File: src/rtl/led_pattern_pkg.sv
// Shared types and constants for the LED pattern sequencer.
// Latency: n/a (package only).
// Backpressure: n/a.
//
// Contents: mode_e state/mode encoding, SOS sequence constants, sos_bit() lookup.
package led_pattern_pkg;

    typedef enum logic [1:0] {
        ST_OFF   = 2'b00,
        ST_BLINK = 2'b01,
        ST_CHASE = 2'b10,
        ST_SOS   = 2'b11
    } mode_e;

    localparam int SOS_LEN   = 34;
    localparam int SOS_IDX_W = $clog2(SOS_LEN);

    // S, letter gap, O, letter gap, S, word gap. Step 0 is the MSB.
    localparam logic [SOS_LEN-1:0] SOS_PATTERN = 34'b1010100011101110111000101010000000;

    // LED level for SOS step 'step'; steps beyond the sequence read as dark.
    function automatic logic sos_bit(input logic [SOS_IDX_W-1:0] step);
        logic [SOS_IDX_W-1:0] pos;
        logic                 res;
        pos = SOS_IDX_W'(SOS_LEN - 1) - step;
        if (step >= SOS_IDX_W'(SOS_LEN)) begin
            res = 1'b0;
        end else begin
            res = SOS_PATTERN[pos];
        end
        return res;
    endfunction

endpackage

File: src/rtl/toggle_edge_detect.sv
// Converts every edge (rise or fall) of a same-domain level into a one-cycle pulse.
// Latency: combinational pulse in the cycle the new level is seen.
// Backpressure: none; every edge produces exactly one pulse.
//
// Ports: CLK_50MHZ clock, RESET sync active-high, din level input, pulse = din ^ previous din.
module toggle_edge_detect (
    input  logic CLK_50MHZ,
    input  logic RESET,
    input  logic din,
    output logic pulse
);

    logic blink_prev_q;

    always_ff @(posedge CLK_50MHZ) begin
        if (RESET) begin
            blink_prev_q <= 1'b0;
        end else begin
            blink_prev_q <= din;
        end
    end

    assign pulse = din ^ blink_prev_q;

endmodule

File: src/rtl/led_pattern_sequencer.sv
// Steps an LED pattern (off / blink / chase / SOS) on every blink_en toggle.
// Latency: a tick seen in cycle N is visible on LEDR/pattern_wrap in cycle N+1.
// Backpressure: none; hold=1 discards ticks (no catch-up burst on release).
//
// Ports: CLK_50MHZ clock, RESET sync active-high, blink_en divider toggle,
//        mode pattern select (sampled every cycle), hold freeze,
//        LEDR registered LED drive, pattern_wrap one-cycle end-of-pattern pulse.
module led_pattern_sequencer
    import led_pattern_pkg::*;
#(
    parameter int NUM_LEDS = 10,
    parameter int SOS_LEN  = 34
) (
    input  logic                CLK_50MHZ,
    input  logic                RESET,
    input  logic                blink_en,
    input  logic [1:0]          mode,
    input  logic                hold,
    output logic [NUM_LEDS-1:0] LEDR,
    output logic                pattern_wrap
);

    localparam int CHASE_W = $clog2(NUM_LEDS);
    localparam int SOS_W   = $clog2(SOS_LEN);
    // One index register serves both chase and SOS, so size it for the larger.
    localparam int IDX_W   = (CHASE_W > SOS_W) ? CHASE_W : SOS_W;

    localparam logic [IDX_W-1:0] CHASE_LAST = IDX_W'(NUM_LEDS - 1);
    localparam logic [IDX_W-1:0] SOS_LAST   = IDX_W'(SOS_LEN - 1);

    mode_e               state_q, state_d;
    logic [IDX_W-1:0]    idx_q, idx_d;
    logic                phase_q, phase_d;
    logic [NUM_LEDS-1:0] ledr_q, ledr_d;
    logic                wrap_q, wrap_d;

    logic                tick;
    logic                step_en;
    mode_e               mode_sel;
    logic [IDX_W-1:0]    idx_inc;

    function automatic logic [NUM_LEDS-1:0] chase_word(input logic [IDX_W-1:0] i);
        return {{(NUM_LEDS-1){1'b0}}, 1'b1} << i;
    endfunction

    function automatic logic [NUM_LEDS-1:0] sos_word(input logic [IDX_W-1:0] i);
        return {NUM_LEDS{sos_bit(SOS_IDX_W'(i))}};
    endfunction

    toggle_edge_detect u_tick (
        .CLK_50MHZ (CLK_50MHZ),
        .RESET     (RESET),
        .din       (blink_en),
        .pulse     (tick)
    );

    assign mode_sel = mode_e'(mode);
    assign step_en  = tick & ~hold;
    assign idx_inc  = idx_q + IDX_W'(1);

    always_comb begin
        state_d = state_q;
        idx_d   = idx_q;
        phase_d = phase_q;
        ledr_d  = ledr_q;
        wrap_d  = 1'b0;

        if (mode_sel != state_q) begin
            // Restart takes priority over both a coincident tick and hold.
            state_d = mode_sel;
            idx_d   = '0;
            phase_d = 1'b0;
            case (mode_sel)
                ST_CHASE: ledr_d = chase_word('0);
                ST_SOS:   ledr_d = sos_word('0);
                default:  ledr_d = '0;
            endcase
        end else begin
            case (state_q)
                ST_OFF: begin
                    idx_d   = '0;
                    phase_d = 1'b0;
                    ledr_d  = '0;
                end
                ST_BLINK: begin
                    idx_d = '0;
                    if (step_en) begin
                        phase_d = ~phase_q;
                        ledr_d  = {NUM_LEDS{~phase_q}};
                        wrap_d  = phase_q;
                    end
                end
                ST_CHASE: begin
                    if (idx_q > CHASE_LAST) begin
                        // Unreachable recovery: snap back to the first LED silently.
                        idx_d  = '0;
                        ledr_d = chase_word('0);
                    end else if (step_en) begin
                        if (idx_q == CHASE_LAST) begin
                            idx_d  = '0;
                            ledr_d = chase_word('0);
                            wrap_d = 1'b1;
                        end else begin
                            idx_d  = idx_inc;
                            ledr_d = chase_word(idx_inc);
                        end
                    end
                end
                ST_SOS: begin
                    if (idx_q > SOS_LAST) begin
                        idx_d  = '0;
                        ledr_d = sos_word('0);
                    end else if (step_en) begin
                        if (idx_q == SOS_LAST) begin
                            idx_d  = '0;
                            ledr_d = sos_word('0);
                            wrap_d = 1'b1;
                        end else begin
                            idx_d  = idx_inc;
                            ledr_d = sos_word(idx_inc);
                        end
                    end
                end
                default: begin
                    state_d = ST_OFF;
                    idx_d   = '0;
                    ledr_d  = '0;
                end
            endcase
        end
    end

    always_ff @(posedge CLK_50MHZ) begin
        if (RESET) begin
            state_q <= ST_OFF;
            idx_q   <= '0;
            phase_q <= 1'b0;
            ledr_q  <= '0;
            wrap_q  <= 1'b0;
        end else begin
            state_q <= state_d;
            idx_q   <= idx_d;
            phase_q <= phase_d;
            ledr_q  <= ledr_d;
            wrap_q  <= wrap_d;
        end
    end

    assign LEDR         = ledr_q;
    assign pattern_wrap = wrap_q;

endmodule

File: config.mk
export PLATFORM = ihp-sg13g2
export DESIGN_NAME = led_pattern_sequencer
export DESIGN_NICKNAME = d
export VERILOG_FILES = /design/src/rtl/led_pattern_pkg.sv /design/src/rtl/toggle_edge_detect.sv /design/src/rtl/led_pattern_sequencer.sv
export SDC_FILE = /design/constraint.sdc
export NUM_CORES = 1
export LEC_CHECK = 0
export BUFFER_PORTS_ARGS = -buffer_cell sg13g2_buf_2
export CORE_AREA = 18 18 91 130
export DETAILED_ROUTE_END_ITERATION = 7
export DIE_AREA = 0 0 109 148
export PLACE_DENSITY = 0.62
export SETUP_SLACK_MARGIN = 0.2
export SYNTH_ARGS = -nofsm -noshare
export SYNTH_HDL_FRONTEND = slang
export SYNTH_SLANG_ARGS = --single-unit
File: constraint.sdc
create_clock -name CLK_50MHZ -period 2.5 [get_ports CLK_50MHZ]
set_clock_uncertainty 0.05 [all_clocks]
set_input_delay 0.375 -clock CLK_50MHZ [delete_from_list [all_inputs] [get_ports CLK_50MHZ]]
set_output_delay 0.375 -clock CLK_50MHZ [all_outputs]
set_load 0.02 [all_outputs]
==> After elaboration in Yosys (flattened, before gate mapping) <==
Memory sizes are Yosys's and may differ from the RTL's.
Index checks and enable logic that the tools add are counted.
{ "op_classes": {"add_sub_neg": 2, "magnitude_cmp": 4, "eq_ne": 14, "n_shift": 1, "n_mux": 29, "n_bitwise": 4, "n_reduce_logical": 7} }
{ "op_table": {"columns": ["operator", "n"], "rows": [
  ["2-to-1 mux 10 bit", 8],
  ["case mux 10 bit (4 select lines)", 1],
  ["2-to-1 mux 6 bit", 6],
  ["case mux 10 bit (2 select lines)", 1],
  ["case mux 6 bit (3 select lines)", 1],
  ["2-to-1 mux 1 bit", 10],
  ["left shift 1 x 6 -> 10 bit (first input constant)", 1],
  ["inequality test 3 bit (second input constant)", 3],
  ["equality test 2 bit (second input constant)", 4],
  ["inequality test 4 bit (second input constant)", 2],
  ["< comparator 6 x 7 -> 1 bit (second input constant)", 1],
  ["adder 6 x 1 -> 6 bit (second input constant)", 1],
  ["equality test 6 x 4 -> 1 bit (second input constant)", 1],
  ["equality test 6 bit (second input constant)", 1],
  [">= comparator 6 bit (second input constant)", 1],
  ["greater-than comparator 6 x 4 -> 1 bit (second input constant)", 1],
  ["greater-than comparator 6 bit (second input constant)", 1],
  ["subtractor 6 bit (first input constant)", 1],
  ["AND reduction 2 bit", 2],
  ["OR reduction 2 bit", 2],
  ["case mux 1 bit (3 select lines)", 1],
  ["AND reduction 3 bit", 1],
  ["equality test 2 x 1 -> 1 bit (second input constant)", 1],
  ["zero test 2 bit", 1],
  ["other kinds (7)", 8]
]} }
{ "word_totals": {"register_bits": 21, "rom_bits": 64, "in_bits": 6, "out_inout_bits": 11, "mem_count": 1} }
{ "memory_table": {"columns": ["memory", "depth", "width", "rd", "rd_ports_with_merged_regs", "wr", "line_no", "source"], "rows": [
  ["(name not given)", 64, 1, 1, 0, 0, "led_pattern_pkg.sv:29", "res = SOS_PATTERN[pos];"]
]} }

==> Depth between registers and ports, before layout <==
{ "depth": {"depth_word": 10, "mapped_depth": 9} }

==> Hierarchy <==
From an unflattened synthesis, not the netlist that was laid out.
{ "unflattened": {"cells_unflattened": 193, "hier_area_um2": 2683.2} }
{ "by_module_without_submodules": {"columns": ["module", "instances", "cells_each", "area_per_inst_um2"], "rows": [
  ["led_pattern_sequencer", 1, 189, 2603.4],
  ["toggle_edge_detect", 1, 4, 79.8]
]} }

==> Worst setup path before layout <==
OpenSTA, ideal clock, no wires.
{ "synth_timing": {"kind": "input-to-reg", "from": "input port blink_en", "to": "register idx_q[3]", "setup_time_ns": 0.126, "arrival_time_ns": 1.049, "required_ns": 2.324, "setup_slack_ns": 1.275, "cell_stages": 6, "path_cell_list": "xor2_1 > nor2b_1 > nor3_2 > nor3_1 > o21ai_1 > a21oi_1"} }
{ "synth_via": {"elab_chain_len": 4, "word_cells_on_any_way": 5, "classes_between": "2 x eq/ne; 2 x bitwise; 1 x reduce/logical"} }
{ "synth_rtl": {"columns": ["item", "line_no", "source"], "rows": [
  ["start: declaration", "led_pattern_sequencer.sv:16", "input logic blink_en,"],
  ["bitwise XOR 1 bit *", "toggle_edge_detect.sv:23", "assign pulse = din ^ blink_prev_q;"],
  ["bitwise AND 1 bit *", "led_pattern_sequencer.sv:58", "assign step_en = tick & ~hold;"],
  ["inequality test 3 bit (no line)", null, null],
  ["AND reduction 2 bit (no line) *", null, null],
  ["end signal: assignment", "led_pattern_sequencer.sv:142", "idx_q <= idx_d;"],
  ["end: declaration", "led_pattern_sequencer.sv:32", "logic [IDX_W-1:0] idx_q, idx_d;"]
]} }
Mark *: on every way between the ends. The rest lies on a longest branch, timed or not.
A chain may end at the register's enable or synchronous reset.

==> Worst setup path in the final report <==
{ "layout_timing": {"from": "register idx_q[2]", "to": "register ledr_q[4] (netlist: LEDR[4])"} }
{ "layout_via": {"elab_chain_len": 10, "word_cells_on_any_way": 22, "classes_between": "2 x add/sub; 3 x order compare; 4 x eq/ne; 1 x shift; 10 x mux; 1 x reduce/logical; 1 x memory"} }
{ "layout_rtl": {"columns": ["item", "line_no", "source"], "rows": [
  ["adder 6 x 1 -> 6 bit", "led_pattern_sequencer.sv:59", "assign idx_inc = idx_q + IDX_W'(1);"],
  ["subtractor 6 bit", "led_pattern_pkg.sv:25", "pos = SOS_IDX_W'(SOS_LEN - 1) - step;"],
  ["memory (64 x 1 bit)", null, null],
  ["2-to-1 mux 1 bit (implied by the code)", "led_pattern_pkg.sv:29", null],
  ["2-to-1 mux 1 bit", "led_pattern_pkg.sv:26", "if (step >= SOS_IDX_W'(SOS_LEN)) begin"],
  ["2-to-1 mux 10 bit", "led_pattern_sequencer.sv:114", "if (idx_q == SOS_LAST) begin"],
  ["2-to-1 mux 10 bit", "led_pattern_sequencer.sv:113", "end else if (step_en) begin"],
  ["2-to-1 mux 10 bit", "led_pattern_sequencer.sv:110", "if (idx_q > SOS_LAST) begin"],
  ["case mux 10 bit (4 select lines)", "led_pattern_sequencer.sv:79", "case (state_q)"],
  ["2-to-1 mux 10 bit", "led_pattern_sequencer.sv:68", "if (mode_sel != state_q) begin"],
  ["end signal: assignment", "led_pattern_sequencer.sv:144", "ledr_q <= ledr_d;"],
  ["end: declaration", "led_pattern_sequencer.sv:34", "logic [NUM_LEDS-1:0] ledr_q, ledr_d;"]
]} }
Several ways; a longest one is shown, not always the timed one. The select of a mux whose other input is x is not followed.

==> impl_metrics.toml <==
[placement]
io_buffers = 16
place_ws_ns = 0.989
routabilityCongestion = 0.454
numPlacedInstances = 225
dp_hpwl_um = 3930
placed_area_um2 = 2880

[worst_setup_path]
crit_chain = "buf_1 -> o21ai_1 -> nand3_1 -> nand3b_1 -> and3_1 -> buf_1 -> nor2b_1 -> nor3_1"
reg2reg_to = "LEDR[4]"
cp.required_ns = 2.52
r2r_slack_ns = 1.01
cp_top_family = "simple AND/OR/NAND/NOR gates"
slowest_delay_ns = 0.23
end_kind = "flip-flop"
cp_num_buf_inv = 2
path_depth = 8
cp-start-kind = "flip-flop"
ff2ff_path_depth = 8
crit_end = "LEDR[4]"
crit_type = "flip-flop to flip-flop"
crit_top_cell = "buf_1"
worstPathArrival_ns = 1.51
r2r-start = "idx_q[2]"
cp_max_fo = 8
startpoint = "idx_q[2]"
slowest_stage = "dfrbpq_1"

[logic_synthesis]
synth.distinct_cells = 31
ys_seq_area_share_pct = 38.4
synth-main-ff-cell = "dfrbpq_1"
syn_area_um2 = 2680
yosysWarnings = 1
syn_avg_cell_area_um2 = 14.0
yosys_register_bits = 21
synthCells = 191

[timing]
post-route-period-util_pct = 59.7
worst_pin_slew_ns = 0.318
slew_headroom_pct = 87.3
final.setup.tns_ns = 0
timing.fmax_mhz = 670
maxSlewViolCount = 0
fin_ws_ns = 1.01
setup_viol = 0
hold_viol = 0
fin_crit_ns = 1.49
rsz0062_at_grt = "false"
drv_fanout = 0

[floorplanning]
pin_count = 17
start_util_pct = 33.8
num_rows = 29
core_area_um2 = 7950
die_area_um2 = 16100
well_tap_count = 0
die_h_um = 148
dieWidth_um = 109

[detailed_routing]
drt_iter0_markers = 78
ant_nets = 0
wirelength_um = 4920
wire_per_inst_um = 21.1
via_count = 1430
drtPass1Iterations = 4
via_per_inst = 6.14
route.detailed.drc = 0

[grt]
overflow = 0
antenna_found_initial = 0
grt_pass1_vias = 1328
grt_pass1_wl_um = 7850
track_usage_pct = 4.39
grt_max_degree = 9

[min_path]
holdCritPathClass = "flip-flop to flip-flop"

[pwr]
power.density_nw_per_um2 = 238
p_leak_nw = 312
peakVddDrop_mv = 1.45

[cts]
clockBufferDepth = 2
cts-buffers-inserted = 5
cts_setup_buffers = 0
cts.sinks = 21
ctsResizeCount = 0
htreeDepth = 2
hold_buffers = 0
clk_pin_slew_ns = 0.05
root_buffer = "buf_4"
clk_latency_ns = 0.19
tritoncts = "built"

[outcome]
status = "completed"

[run]
max_cap_violations = 0

[finish]
nNetsFinal = 238
layoutNonFillerInstCount = 233
syn_to_final_growth_pct = 10.6
layout-drive-gt1-share_pct = 9.87
stdcell_area_um2 = 2970
n_antenna_cell = 0
-- synthesized netlist by cell type, types with 2 or more instances --
cell	number	share of area (%)
and3_1	2	0.95
nand2b_1	7	2.4
a22oi_1	3	1.2
buf_8	2	1.8
inv_1	7	1.4
nor3_1	19	6.4
nand4_1	6	2.4
xnor2_1	5	2.7
nor2_1	17	4.6
o21ai_1	19	6.4
nand3_1	10	3.4
nand3b_1	7	3.3
dfrbpq_1	21	38
a21o_1	3	1.4
nand2_1	10	2.7
nor2b_1	15	5.1
buf_2	5	1.7
nor4_1	3	1.2
a21oi_1	13	4.4
and2_1	2	0.68
buf_1	5	1.4
-- layout by cell type (no fill, tap or decap), drive strengths merged, types with 8 or more instances in the layout --
master / count
o21ai: 19
nor2: 17
inv: 10
nand2: 10
a21oi: 13
tiehi: 21
nor3: 20
nor2b: 15
dfrbpq: 21
nand2b: 8
nand3: 10
buf: 32
-- per-layer routing --
metal	routed length, um	track usage (%)	part of all wire, %	vias up
Metal5	2	0	0.041	-
Metal3	1720	5.31	35	49
Metal2	2940	13.5	60	637
Metal4	260	0	5.3	2
Metal1	-	-	-	742
-- stage by stage --
step                hold WS, ns  util (%)  power, mW
floorplan                 0.240         -      0.539
global placement          0.240      36.2      0.556
detailed placement        0.238      36.2      0.556
CTS                       0.252      37.3      0.715
global route              0.262      37.3      0.738
finish                    0.245      37.3      0.707
-- where the power goes --
part           internal [mW]  switching (mW)
clock                 0.0774          0.0801
combinational         0.0291          0.0450
sequential             0.470         0.00519
-- how the worst min path moves through the flow --
stage	start	endpoint	slack [ns]	depth (start not counted)
global route	LEDR[0]	LEDR[0]	0.26	2
global placement	LEDR[0]	LEDR[0]	0.24	2
CTS	LEDR[7]	LEDR[7]	0.25	2
floorplan	phase_q	phase_q	0.24	2
finish	LEDR[0]	LEDR[0]	0.25	2
detailed placement	LEDR[0]	LEDR[0]	0.24	2
-- registers in the layout, summed over array words and instances (netlist names) --
register / cells
LEDR: 10
idx_q: 6
u_tick.blink_prev_q: 1
phase_q: 1
state_q: 2
pattern_wrap: 1
-- area by class of cell --
cell class	count	area, um^2
sequential	21	1030
tie	21	152
inverter	7	38.1
multi-input combinational	149	1430
clock buffer	5	72.6
fill	551	4980
clock inverter	3	16.3
timing repair buffer	27	225
-- cell families after synthesis --
family                    count (synthesis)  share of synthesized area, %
and+or+nand+nor                         104                          36.2
DFF                                      21                          38.4
other                                     1                         0.271
AOI/OAI and AO/OA                        39                          14.0
xor gates and xnor gates                  6                          3.25
buffers and inverters                    20                          7.92
-- worst register-to-register path: stages (launching register included) --
cell and delay, ns:
dfrbpq_1 0.23, buf_1 0.16, o21ai_1 0.17, nand3_1 0.11
nand3b_1 0.07, and3_1 0.22, buf_1 0.19, nor2b_1 0.14
nor3_1 0.04
Power figures use the tool's default switching activity.
